### src/rtl/iram_rd_arb_pkg.sv
// Shared types and helpers for the instruction-RAM port-B read arbiter.
package iram_rd_arb_pkg;

  typedef logic [31:0] inst_bus_t;

  typedef enum logic {
    REQ_M0 = 1'b0,
    REQ_M1 = 1'b1
  } req_id_e;

  // Same address-width rule the instruction RAM uses.
  function automatic int clogb2(input int value);
    int v;
    int bits;
    v    = value;
    bits = 0;
    while (v > 0) begin
      bits = bits + 1;
      v    = v >> 1;
    end
    return bits;
  endfunction

endpackage

### src/rtl/iram_rd_arb_rr_arb2.sv
// Two-way round-robin grant; the pointer moves to the other requester on every grant.
module rr_arb2 (
  input  logic       clk,
  input  logic       rst,
  input  logic [1:0] req,
  input  logic       en,
  output logic [1:0] gnt
);

  logic       ptr_r;
  logic [1:0] gnt_s;

  // Grant selection: single requester wins outright, contention resolved by the pointer.
  always_comb begin
    gnt_s = 2'b00;
    if (!en) begin
      gnt_s = 2'b00;
    end else if (req == 2'b11) begin
      gnt_s = ptr_r ? 2'b10 : 2'b01;
    end else begin
      gnt_s = req;
    end
  end

  // Pointer update: prefer the loser next time, hold when nothing is granted.
  always_ff @(posedge clk) begin
    if (rst) begin
      ptr_r <= 1'b0;
    end else if (gnt_s != 2'b00) begin
      ptr_r <= gnt_s[0];
    end else begin
      ptr_r <= ptr_r;
    end
  end

  assign gnt = gnt_s;

endmodule

### src/rtl/iram_rd_arb.sv
// Port-B arbiter for the instruction RAM: LSU (m0) and debug (m1) share one read port,
// responses are tagged and returned one cycle after grant.
module iram_rd_arb
  import iram_rd_arb_pkg::*;
#(
  parameter  int RAM_DEPTH = 65536,
  localparam int AW        = clogb2(RAM_DEPTH - 1)
) (
  input  logic            clk,
  input  logic            rst,
  input  logic            m0_req,
  input  logic [AW-1:0]   m0_addr,
  output logic            m0_gnt,
  output logic            m0_rvalid,
  input  logic            m0_rready,
  input  logic            m1_req,
  input  logic [AW-1:0]   m1_addr,
  output logic            m1_gnt,
  output logic            m1_rvalid,
  input  logic            m1_rready,
  output inst_bus_t       rdata,
  output logic            ram_enb,
  output logic [AW-1:0]   ram_addrb,
  input  inst_bus_t       ram_doutb
);

  logic       rvalid_r;
  req_id_e    rtag_r;
  logic       tag_rready_s;
  logic       stall_s;
  logic       arb_en_s;
  logic [1:0] req_s;
  logic [1:0] gnt_s;

  // Stall while the pending response's owner is not ready; the RAM output then holds.
  always_comb begin
    tag_rready_s = 1'b0;
    if (rtag_r == REQ_M1) begin
      tag_rready_s = m1_rready;
    end else begin
      tag_rready_s = m0_rready;
    end
    stall_s  = rvalid_r & ~tag_rready_s;
    arb_en_s = ~stall_s;
    req_s    = {m1_req, m0_req};
  end

  rr_arb2 u_arb (
    .clk (clk),
    .rst (rst),
    .req (req_s),
    .en  (arb_en_s),
    .gnt (gnt_s)
  );

  // Port-B drive and response routing.
  always_comb begin
    m0_gnt  = gnt_s[0];
    m1_gnt  = gnt_s[1];
    ram_enb = gnt_s[0] | gnt_s[1];
    if (gnt_s[1]) begin
      ram_addrb = m1_addr;
    end else begin
      ram_addrb = m0_addr;
    end
    m0_rvalid = rvalid_r & (rtag_r == REQ_M0);
    m1_rvalid = rvalid_r & (rtag_r == REQ_M1);
    rdata     = ram_doutb;
  end

  // Response tracking; a stalled response is re-presented unchanged.
  always_ff @(posedge clk) begin
    if (rst) begin
      rvalid_r <= 1'b0;
      rtag_r   <= REQ_M0;
    end else if (!stall_s) begin
      rvalid_r <= ram_enb;
      if (ram_enb) begin
        rtag_r <= req_id_e'(gnt_s[1]);
      end else begin
        rtag_r <= rtag_r;
      end
    end else begin
      rvalid_r <= rvalid_r;
      rtag_r   <= rtag_r;
    end
  end

endmodule
### config.mk
export PLATFORM = ihp-sg13g2
export DESIGN_NAME = iram_rd_arb
export DESIGN_NICKNAME = d
export VERILOG_FILES = /design/src/rtl/iram_rd_arb_pkg.sv /design/src/rtl/iram_rd_arb_rr_arb2.sv /design/src/rtl/iram_rd_arb.sv
export SDC_FILE = /design/constraint.sdc
export NUM_CORES = 1
export LEC_CHECK = 0
export BUFFER_PORTS_ARGS = -buffer_cell sg13g2_buf_2
export CORE_MARGIN = 24
export CORE_UTILIZATION = 25
export CTS_CLUSTER_DIAMETER = 80
export CTS_CLUSTER_SIZE = 5
export DETAILED_ROUTE_END_ITERATION = 8
export GPL_ROUTABILITY_DRIVEN = 0
export GPL_TIMING_DRIVEN = 0
export PLACE_DENSITY = 0.77
export SYNTH_ARGS = -nofsm -noshare
export SYNTH_HDL_FRONTEND = slang
export SYNTH_HIERARCHICAL = 1
export SYNTH_SLANG_ARGS = --single-unit
### constraint.sdc
create_clock -name clk -period 1.2 [get_ports clk]
set_clock_uncertainty 0.1 [all_clocks]
set_input_delay 0.24 -clock clk [delete_from_list [all_inputs] [get_ports clk]]
set_output_delay 0.24 -clock clk [all_outputs]
set_load 0.03 [all_outputs]
Word-level counts from Yosys, hierarchy flattened
Cells that the tools add are included.
{"block": "totals", "ff_bits": 3, "latchBits": 0, "ramBits": 0, "romBits": 0, "in_bits": 70, "output_inout_bits": 53, "elab_cells": 18, "mem_count": 0}
{"block": "classes", "add_sub_neg": 0, "mul": 0, "n_div": 0, "magnitude_cmp": 0, "n_eq_ne": 1, "shifts": 0, "n_mux": 5, "bitwise_logic": 7, "reduce_logical": 2}
{"cell": "$mux 16", "n": 1}
{"cell": "$mux 2", "n": 3}
{"cell": "$and 1x1->1", "n": 3}
{"cell": "$not 1->1", "n": 3}
{"cell": "$eq 2x2->1 const B", "n": 1}
{"cell": "$reduce_and 2->1", "n": 1}
{"cell": "$reduce_bool 2->1", "n": 1}
{"cell": "$mux 1", "n": 1}
{"cell": "$or 1x1->1", "n": 1}

Longest topological paths before layout
Gate-level depths: netlist of the first run.
{"block": "logic_depth", "depth_word": 6, "depth_mapped": 8, "depth_no_buf": 7}

By module
The synthesis of the first run kept the hierarchy.
{"module": "iram_rd_arb", "instances": 1, "cells_each": 67, "area_each_um2": 845.5, "seq_area_each_um2": 98.0}
{"module": "rr_arb2", "instances": 1, "cells_each": 10, "area_each_um2": 137.9, "seq_area_each_um2": 49.0}

Worst setup path after synthesis of the first run
No wires, ideal clock.
{"block": "synth_path", "kind": "input to output", "start": "input port m1_rready", "end": "output port ram_addrb[10]", "t_arrival_ns": 1.241, "required_time_ns": 0.860, "slack_ns": -0.381, "path_stages": 7, "path_buffers": 2, "path_cell_list": "nand2_1 nand3_1 nand2_1 a21oi_1 buf_16 buf_16 mux2_1"}
{"block": "synth_between", "elab_chain_cells": 5}
{"element": "start: declaration", "line": "iram_rd_arb.sv:20", "rtl": "input logic m1_rready,"}
{"element": "$mux 1", "line": "iram_rd_arb.sv:38", "rtl": "if (rtag_r == REQ_M1) begin"}
{"element": "$not 1->1", "line": "iram_rd_arb.sv:43", "rtl": "stall_s = rvalid_r & ~tag_rready_s;"}
{"element": "$and 1x1->1", "line": "iram_rd_arb.sv:43"}
{"element": "$mux 2", "line": "iram_rd_arb_rr_arb2.sv:16", "rtl": "if (!en) begin"}
{"element": "via m1_gnt", "line": "iram_rd_arb.sv:18", "rtl": "output logic m1_gnt,"}
{"element": "$mux 16", "line": "iram_rd_arb.sv:61", "rtl": "if (gnt_s[1]) begin"}
{"element": "end: declaration", "line": "iram_rd_arb.sv:23", "rtl": "output logic [AW-1:0] ram_addrb,"}
The timed path passes the listed nets, and every way through them passes these cells.

Worst setup path after layout of the first run
{"block": "layout_path", "start": "register rtag_r", "end": "output port ram_addrb[9]"}
{"block": "layout_between", "elab_chain_cells": 5}
{"element": "start: declaration", "line": "iram_rd_arb.sv:28", "rtl": "req_id_e rtag_r;"}
{"element": "start signal: assignment", "line": "iram_rd_arb.sv:79", "rtl": "rtag_r <= req_id_e'(gnt_s[1]);"}
{"element": "start signal: assignment", "line": "iram_rd_arb.sv:81", "rtl": "rtag_r <= rtag_r;"}
{"element": "start signal: assignment", "line": "iram_rd_arb.sv:85", "rtl": "rtag_r <= rtag_r;"}
{"element": "$mux 1", "line": "iram_rd_arb.sv:38"}
{"element": "$not 1->1", "line": "iram_rd_arb.sv:43"}
{"element": "$and 1x1->1", "line": "iram_rd_arb.sv:43"}
{"element": "$mux 2", "line": "iram_rd_arb_rr_arb2.sv:16"}
{"element": "$mux 16", "line": "iram_rd_arb.sv:61"}
Every way passes these cells.

==> results.sh, run 1 <==
export IMPL_violations="setup timing"
export IMPL_n_antenna_cell=0
export IMPL_antenna_left=0
export IMPL_hp_class="in2reg"
export IMPL_min_delay_worst_endpoint="rvalid_r$_SDFFE_PP0N_"
export IMPL_worstMarginPinSlew_ps=138
export IMPL_drt_pass1_iter_count=4
export IMPL_die_w_um=111
export IMPL_dieArea_sq_mm=0.0123
export IMPL_slew_viol_final=0
export IMPL_synth_top_area_share_pct=23.6
export IMPL_placed_cells_incl_taps=170
export IMPL_vdd_drop_max_mv=4.34
export IMPL_well_tap_count=0
export IMPL_route_final_wire_length_um=6220
export IMPL_synthTopCellsByArea="buf_1, mux2_1, dfrbpq_1, mux2_2, buf_16"
export IMPL_setup_tns_ps=-5710
export IMPL_vias_per_cell=4.33
export IMPL_grt_max_degree=9
export IMPL_cap_violations=0
export IMPL_antenna_found_initial=0
export IMPL_hp_start="rst"
export IMPL_final_net_count=258
export IMPL_fin_crit_sh_pct=130
export IMPL_syn_avg_cell_area_sq_um=12.8
export IMPL_end_kind="output pin"
export IMPL_status="finished with violations"
export IMPL_slew_headroom_pct=94.5
export IMPL_arrival_ps=1220
export IMPL_path_max_fanout=8
export IMPL_drcViolationCount=0
export IMPL_yosysSeqAreaShare_pct=14.9
export IMPL_path_common_cell="buf_16"
export IMPL_postLayoutCellArea_sq_mm=0.00232
export IMPL_rr_worst_depth=11
export IMPL_regArea_sq_um=149
export IMPL_start_util_pct=27.8
export IMPL_required_ps=860
export IMPL_grtUsageTotal_pct=6.54
export IMPL_max_freq_ghz=0.642
export IMPL_cp_cell_sequence="nand2b_1 > nand3_1 > nand2_1 > a21oi_2 > buf_16 > buf_16 > buf_16 > mux2_2 > buf_8"
export IMPL_p_leak_nw=104
export IMPL_r2r_end="rtag_r$_SDFFE_PP0P_"
export IMPL_critPathMaxStageDelay_ps=190
export IMPL_reg2reg_from="rtag_r$_SDFFE_PP0P_"
export IMPL_ios=123
export IMPL_htree_num_levels=1
export IMPL_power_density_mw_per_mm2=333
export IMPL_timing_final_ws_setup_ps=-359
export IMPL_synth_area_sq_um=983
export IMPL_ys_ff_latch=3
export IMPL_synth_cell_types=18
export IMPL_synth_cells=77
export IMPL_routed_via_count=809
export IMPL_grt_pass1_vias=887
export IMPL_cts_buffer_depth=2
export IMPL_cts_buffers=3
export IMPL_post_route_cells_drive_above_1_share_pct=67.4
export IMPL_placed_cell_area_sq_mm=0.00185
export IMPL_clock_sinks=3
export IMPL_multiInputGateArea_sq_um=519
export IMPL_core_rowCount=15
export IMPL_grt_pass1_wl_um=8000
export IMPL_cts_tree="done"
export IMPL_wl_per_cell_um=33.3
export IMPL_dp_final_hpwl_um=5220
export IMPL_rrSetupSlack_ps=20
export IMPL_fin_crit_ps=1560
export IMPL_cp_slowest_cell="dfrbpq_2"
export IMPL_cts_root_buf="buf_2"
export IMPL_fin_cells=187
export IMPL_grt_overflow=0
export IMPL_fill_cells=188
export IMPL_drt_initial_drc_count=37
export IMPL_rsz0062_at_grt="true"
export IMPL_synth_warnings=4
export IMPL_hold_viol=0
export IMPL_core_area_sq_mm=0.00354
export IMPL_clk_pin_slew_ps=30
export IMPL_synth_top_area_cell="buf_1"
export IMPL_drv_fanout=0
export IMPL_setup_viol=19
export IMPL_min_path_cells=2
export IMPL_startpoint_type="register"
export IMPL_syn_to_final_growth_pct=136
export IMPL_crit_type="reg2out"
export IMPL_insertion_delay_ps=140
export IMPL_die_y_um=111
export IMPL_io_buffer_count=90
synthesized netlist by cell type:
library cell and number:
mux2_2 6, tiehi 2, nand2_1 3, inv_1 3, and2_1 1, dfrbpq_1 3
nor2_1 1, nor3_1 1, buf_16 2, mux2_1 10, buf_1 32, a21oi_1 5
and3_1 1, nor3_2 1, nand2b_1 3, nor2b_1 1, nand3_1 1, a21oi_2 1
where the power goes:
part           switching (mW)  internal, mW
sequential            0.00677         0.148
clock                  0.0311        0.0511
combinational           0.241         0.296
total                   0.279         0.495
registers in the layout, indices dropped and copies added (netlist names):
| name | cells |
|---|---|
| rvalid_r | 1 |
| rtag_r | 1 |
| u_arb/ptr_r | 1 |
worst max-delay path, delay by kind of cell, from the launching register on:
family | cells | cell delay [ps]
flip-flops | 1 | 190
multiplexers | 1 | 190
buffers and inverters | 4 | 340
AO/OA/AOI/OAI | 1 | 140
AND/OR/NAND/NOR | 3 | 220
cells by family after synthesis:
logic type      share of synthesized area (%)
simple gates                             12.4
other cells                              1.48
buf+inv                                  34.5
compound gates                           6.09
flops                                    14.9
mux                                      30.6
per-stage QoR:
| stage | total power [mW] | utilization [%] | hold slack (ps) | setup slack [ps] |
|---|---|---|---|---|
| after floorplan | 0.406 | - | 191 | -206 |
| after global placement | 0.549 | 51.8 | 206 | -275 |
| after detailed placement | 0.559 | 52.2 | 214 | -855 |
| after CTS | 0.740 | 63.2 | 144 | -397 |
| after global routing | 0.811 | 65.6 | 142 | -427 |
| final | 0.774 | 65.6 | 148 | -359 |
repair_timing:
action / 4_1_cts / 5_1_grt
pin swaps: 3 / 1
hold buffers: 0 / 0
setup buffers: 37 / 7
endpoints found under the setup margin: 20 / 21
gates resized for setup: 38 / 15
layer usage:
layer	track usage, %	routed length, um	up-vias
Metal1	-	-	439
Metal2	16.8	3510	359
Metal4	0	32	0
Metal3	10.1	2680	11
Metal5	0	0	-
worst max-delay path by stage:
stage / slack (ps) / cells after the start / start / end
5_1_grt: -430 / 9 / rtag_r$_SDFFE_PP0P_ / ram_addrb[9]
4_1_cts: -400 / 10 / rtag_r$_SDFFE_PP0P_ / ram_addrb[9]
2_1_floorplan: -210 / 7 / m0_rready / ram_addrb[10]
6_report: -360 / 9 / rtag_r$_SDFFE_PP0P_ / ram_addrb[9]
3_5_place_dp: -850 / 11 / m1_rready / ram_addrb[9]
3_3_place_gp: -270 / 9 / m0_rready / ram_addrb[9]
cell type report:
cell class	count	area share [%]
Buffer	34	13.9
Clock buffer	3	1.17
Clock inverter	1	0.235
Inverter	3	0.782
Multi-Input combinational cell	35	22.4
Sequential cell	3	6.41
Tie cell	3	0.938
Timing Repair Buffer	105	54.2
cell usage in the layout (no fill, tap or decap):
master,instances
nor3_1,1
nand2_2,1
a21oi_2,3
dfrbpq_1,2
buf_4,8
buf_2,76
inv_2,1
buf_16,4
inv_1,3
nand3_1,1
nor2_2,1
dfrbpq_2,1
a21oi_1,3
buf_1,40
mux2_2,16
and3_1,1
and2_1,1
nand2b_1,3
nand2_1,2
tiehi,3
buf_8,14
nor2b_1,1
nor3_2,1
No activity file was read; power rests on OpenSTA's default activity.
==> run 2, diff against run 1 <==
ABC_AREA = 1   (was not set)
==> run 2 against run 1 <==
  * Highest routed layer is now Metal3
  * Clock power rose by 3.9%
  * Sequential power is essentially flat
  * Critical path type unchanged
  * The flow still finishes with violations (setup timing)
  * Design area increased by 0.31%
  * Largest cell class unchanged
  * Non-clock buffer count shrank 4
==> results.sh, run 2 <==
export IMPL_drt_pass1_iter_count=4
export IMPL_start_util_pct=26.1
export IMPL_drcViolationCount=0
export IMPL_synth_cells=82
export IMPL_fin_crit_sh_pct=130
export IMPL_yosysSeqAreaShare_pct=14.8
export IMPL_timing_final_ws_setup_ps=-366
export IMPL_cts_buffer_depth=2
export IMPL_cap_violations=0
export IMPL_synthMostInstantiatedCell="buf_1"
export IMPL_well_tap_count=0
export IMPL_reg2reg_from="rtag_r$_SDFFE_PP0P_"
export IMPL_synth_top_area_share_pct=23.4
export IMPL_use_metal4_pct=0
export IMPL_insertion_delay_ps=140
export IMPL_hp_start="rst"
export IMPL_fin_cells=188
export IMPL_placed_cells_incl_taps=175
export IMPL_switchingPower_uw=284
export IMPL_post_route_cells_drive_above_1_share_pct=71.3
export IMPL_sequentialPowerShare_pct=19.9
export IMPL_ys_ff_latch=3
export IMPL_vdd_drop_max_mv=1.39
export IMPL_intPower_uw=504
export IMPL_final_net_count=259
export IMPL_grt_overflow=0
export IMPL_wl_per_cell_um=30.1
export IMPL_end_kind="output pin"
export IMPL_slew_headroom_pct=94.7
export IMPL_clock_sinks=3
export IMPL_syn_avg_cell_area_sq_um=12.1
export IMPL_dp_final_hpwl_um=5170
export IMPL_grt_busiest_layer="Metal2"
export IMPL_max_freq_ghz=0.639
export IMPL_status="finished with violations"
export IMPL_synth_area_sq_um=992
export IMPL_violations="setup timing"
export IMPL_critPathMaxStageDelay_ps=200
export IMPL_core_rowCount=16
export IMPL_crit_type="reg2out"
export IMPL_syn_to_final_growth_pct=135
export IMPL_synth_top_area_cell="buf_1"
export IMPL_p_sw_share_pct=36.0
export IMPL_n_antenna_cell=0
export IMPL_cp_cell_sequence="nand2_2 > nor2_2 > a21oi_2 > nand2_2 > a21oi_2 > buf_16 > buf_16 > buf_16 > buf_16 > mux2_2 > buf_8"
export IMPL_hp_class="in2reg"
export IMPL_synthTopCellsByArea="buf_1, mux2_1, dfrbpq_1, mux2_2, buf_16"
export IMPL_ios=123
export IMPL_grt_pass1_vias=883
export IMPL_antenna_left=0
export IMPL_use_metal3_pct=11.8
export IMPL_cts_buffers=3
export IMPL_route_final_wire_length_um=5660
export IMPL_vias_per_cell=3.94
export IMPL_die_w_um=111
export IMPL_cts_tree="done"
export IMPL_synth_commonest_cells="buf_1, mux2_1, inv_1, mux2_2"
export IMPL_synth_warnings=4
export IMPL_htree_num_levels=1
export IMPL_antenna_found_initial=0
export IMPL_path_max_fanout=8
export IMPL_hold_buffers=0
export IMPL_rsz0062_at_grt="true"
export IMPL_grtUsageTotal_pct=6.22
export IMPL_grt_max_degree=9
export IMPL_core_area_sq_mm=0.00380
export IMPL_mostFrequentLayoutCell="buf_2"
export IMPL_drt_initial_drc_count=25
export IMPL_cp_slowest_cell="dfrbpq_2"
export IMPL_path_common_cell="buf_16"
export IMPL_clk_pin_slew_ps=30
export IMPL_arrival_ps=1230
export IMPL_hold_viol=0
export IMPL_top_regs="rtag_r: 1 flops, rvalid_r: 1 flops, u_arb/ptr_r: 1 flops"
export IMPL_cts_root_buf="buf_2"
export IMPL_grt_util_metal2_pct=13.2
export IMPL_dominantRegCellSynth="dfrbpq_1"
export IMPL_final_cell_mix="buf_2, buf_1, mux2_2"
export IMPL_grt_pass1_wl_um=7640
export IMPL_synth_cell_types=18
export IMPL_timing_hold_ws_ps=134
export IMPL_routed_via_count=740
export IMPL_power_density_mw_per_mm2=339
export IMPL_io_buffer_count=90
export IMPL_die_y_um=111
export IMPL_share_clk_of_total_power_pct=10.8
export IMPL_post_place_ws_ps=-829
export IMPL_fin_crit_ps=1570
export IMPL_p_leak_nw=121
export IMPL_drv_fanout=0
export IMPL_dieArea_sq_mm=0.0123
export IMPL_setup_viol=20
export IMPL_worstMarginPinSlew_ps=133
export IMPL_startpoint_type="register"
export IMPL_cp_startpoint="rtag_r$_SDFFE_PP0P_"
export IMPL_power_frac_comb_pct=69.2
export IMPL_required_ps=860
export IMPL_slew_viol_final=0
[run 2: final timing paths]
check	to	slack [ps]	depth (start not counted)
setup / recovery	ram_addrb[8]	-370	11
hold / removal	rtag_r$_SDFFE_PP0P_	130	2
setup reg to reg	rtag_r$_SDFFE_PP0P_	-90	12
hold reg to reg	u_arb/ptr_r$_SDFFE_PP0P_	300	3
[run 2: repair_timing]
item                       CTS  global route
setup endpoints to repair   21            21
resized for setup           34            10
pin swaps                    2             1
setup buffers                7             2
[run 2: layout make-up]
class	count	area, sq um
Clock buffer	3	27.2
Tie cell	3	21.8
Buffer	34	323
Sequential cell	3	151
Timing Repair Buffer	101	1220
Inverter	7	41.7
Multi-Input combinational cell	36	543
Fill cell	207	1480
Clock inverter	1	5.44
[run 2: kinds of logic after synthesis]
logic type | synth area share, %
buffers and inverters | 34.4
muxes | 30.3
and+or+nand+nor | 13.9
AOI/OAI and AO/OA | 5.12
DFF | 14.8
other | 1.46
[run 2: critical path: cells and delay by family, from the launching register on]
kind | cells | cell delay, ps
buf+inv | 5 | 380
flops | 1 | 200
compound gates | 2 | 190
mux | 1 | 180
simple gates | 3 | 130
[run 2: per-stage QoR]
stage               TNS, ps  instance area (sq um)  total power [mW]  util (%)
floorplan             -3280                   1070             0.429         -
global placement      -4280                   1880             0.577      49.5
detailed placement   -11640                   1900             0.584      49.9
CTS                   -5810                   2230             0.761      58.7
global route          -7230                   2330             0.833      61.2
finish                -5730                   2330             0.788      61.2
[run 2: power by group through the flow]
stage / registers (mW) / clock network, mW / logic, mW
3_5_place_dp: 0.160 / 0 / 0.424
4_1_cts: 0.157 / 0.0870 / 0.517
2_1_floorplan: 0.158 / 0 / 0.271
6_report: 0.157 / 0.0855 / 0.546
5_1_grt: 0.158 / 0.0993 / 0.576
3_3_place_gp: 0.160 / 0 / 0.417
[run 2: per-layer routing]
metal   wire [um]  up-vias
Metal3       2980        0
Metal4          0        0
Metal1          -      440
Metal5          0        -
Metal2       2690      300
==> run 3, diff against run 2 <==
GPL_ROUTABILITY_DRIVEN = not set   (was 0)
SKIP_LAST_GASP = 1   (was not set)
==> run 3 against run 2 <==
  * The flow still finishes with violations (setup timing)
  * Via count rose by 0.54%
  * Flip-flop and latch count unchanged
  * Total power is essentially flat
  * Fmax is the same
  * Non-clock buffer count did not move
  * Largest cell class unchanged
  * Largest power group unchanged
  * Count of clock-buffer cells in the layout unchanged
==> results.sh, run 3 (same netlist as run 2, synthesis figures left out) <==
export IMPL_finalPower_uw=788
export IMPL_clk_pin_slew_ps=30
export IMPL_well_tap_count=0
export IMPL_fin_crit_ps=1570
export IMPL_critPathMaxStageDelay_ps=200
export IMPL_rsz0062_at_grt="true"
export IMPL_syn_to_final_growth_pct=135
export IMPL_cp_startpoint="rtag_r$_SDFFE_PP0P_"
export IMPL_htree_num_levels=1
export IMPL_core_rowCount=16
export IMPL_gp_congestion=0.659
export IMPL_post_route_cells_drive_above_1_share_pct=71.3
export IMPL_start_util_pct=26.1
export IMPL_vias_per_cell=3.96
export IMPL_required_ps=860
export IMPL_switchingPower_uw=283
export IMPL_timing_hold_ws_ps=134
export IMPL_share_clk_of_total_power_pct=10.8
export IMPL_sequentialPowerShare_pct=19.9
export IMPL_final_cell_mix="buf_2, buf_1, mux2_2"
export IMPL_cts_root_buf="buf_2"
export IMPL_n_antenna_cell=0
export IMPL_cts_buffers=3
export IMPL_slew_headroom_pct=94.7
export IMPL_routed_via_count=744
export IMPL_grt_max_degree=9
export IMPL_grtUsageTotal_pct=6.21
export IMPL_insertion_delay_ps=140
export IMPL_final_net_count=259
export IMPL_reg2reg_from="rtag_r$_SDFFE_PP0P_"
export IMPL_intPower_uw=504
export IMPL_antenna_found_initial=0
export IMPL_violations="setup timing"
export IMPL_metal4WireLength_um=44
export IMPL_crit_type="reg2out"
export IMPL_drv_fanout=0
export IMPL_path_max_fanout=8
export IMPL_mostFrequentLayoutCell="buf_2"
export IMPL_worstMarginPinSlew_ps=133
export IMPL_max_freq_ghz=0.639
export IMPL_power_frac_comb_pct=69.2
export IMPL_route_final_wire_length_um=5680
export IMPL_cap_violations=0
export IMPL_cts_buffer_depth=2
export IMPL_core_area_sq_mm=0.00380
export IMPL_grt_overflow=0
export IMPL_clock_sinks=3
export IMPL_dieArea_sq_mm=0.0123
export IMPL_die_w_um=111
export IMPL_slew_viol_final=0
export IMPL_startpoint_type="register"
export IMPL_io_buffer_count=90
export IMPL_hold_viol=0
export IMPL_top_regs="rtag_r: 1 flops, rvalid_r: 1 flops, u_arb/ptr_r: 1 flops"
export IMPL_setup_viol=20
export IMPL_setup_tns_ps=-5730
export IMPL_cts_tree="done"
export IMPL_grt_pass1_wl_um=7640
export IMPL_wl_per_cell_um=30.2
export IMPL_wl_metal3_um=2980
export IMPL_timing_final_ws_setup_ps=-366
export IMPL_end_kind="output pin"
export IMPL_hp_start="rst"
export IMPL_p_sw_share_pct=36.0
export IMPL_status="finished with violations"
export IMPL_arrival_ps=1230
export IMPL_drt_initial_drc_count=22
export IMPL_wl_metal2_um=2660
export IMPL_antenna_left=0
export IMPL_die_y_um=111
export IMPL_drt_pass1_iter_count=4
export IMPL_p_leak_nw=121
export IMPL_cp_slowest_cell="dfrbpq_2"
export IMPL_vdd_drop_max_mv=1.39
export IMPL_cp_cell_sequence="nand2_2 > nor2_2 > a21oi_2 > nand2_2 > a21oi_2 > buf_16 > buf_16 > buf_16 > buf_16 > mux2_2 > buf_8"
export IMPL_path_common_cell="buf_16"
export IMPL_hp_class="in2reg"
export IMPL_critical_path_top_delay_family="buffers and inverters"
export IMPL_dp_final_hpwl_um=5170
export IMPL_grt_pass1_vias=889
export IMPL_worst_path_buf_inv=5
export IMPL_ios=123
export IMPL_fin_crit_sh_pct=130
export IMPL_power_density_mw_per_mm2=338
export IMPL_drcViolationCount=0
==> run 3: cell counts in the layout (fill, tap and decap cells not counted) <==
No cell type changed its count.
==> run 3: path summary, 6_finish.rpt <==
path	to	slack (ps)	depth (start not counted)
worst max register to register	rtag_r$_SDFFE_PP0P_	-90	12
worst max-delay path	ram_addrb[8]	-370	11
worst min register to register	u_arb/ptr_r$_SDFFE_PP0P_	300	3
worst min-delay path	rtag_r$_SDFFE_PP0P_	130	2
==> run 3: layout make-up <==
class / count / area, sq um
Sequential cell: 3 / 151
Inverter: 7 / 41.7
Timing Repair Buffer: 101 / 1220
Clock buffer: 3 / 27.2
Multi-Input combinational cell: 36 / 543
Fill cell: 207 / 1480
Tie cell: 3 / 21.8
Clock inverter: 1 / 5.44
Buffer: 34 / 323
==> run 3: per-layer routing <==
| layer | vias up | part of all wire [%] | global-route usage [%] |
|---|---|---|---|
| Metal3 | 2 | 52 | 11.8 |
| Metal5 | - | 0 | 0 |
| Metal1 | 440 | - | - |
| Metal4 | 0 | 0.77 | 0 |
| Metal2 | 302 | 47 | 13.1 |
==> run 3: power groups by stage <==
stage               registers (mW)  logic, mW  clock network, mW
CTS                          0.157      0.514             0.0870
global route                 0.158      0.576             0.0993
global placement             0.160      0.417                  0
detailed placement           0.160      0.424                  0
finish                       0.157      0.545             0.0855
floorplan                    0.158      0.271                  0
==> run 3: what timing repair did <==
item | CTS | global route
setup buffers | 7 | 2
setup endpoints to repair | 21 | 21
resized for setup | 33 | 11
hold buffers | 0 | 0
pin swaps | 2 | 1
==> run 3: through the flow <==
stage	util, %	instance area (sq um)	setup WS [ps]	std cells
floorplan	-	1070	-212	83
global placement	49.5	1880	-281	173
detailed placement	49.9	1900	-829	175
CTS	58.5	2220	-372	186
global route	61.2	2330	-436	188
finish	61.2	2330	-366	188
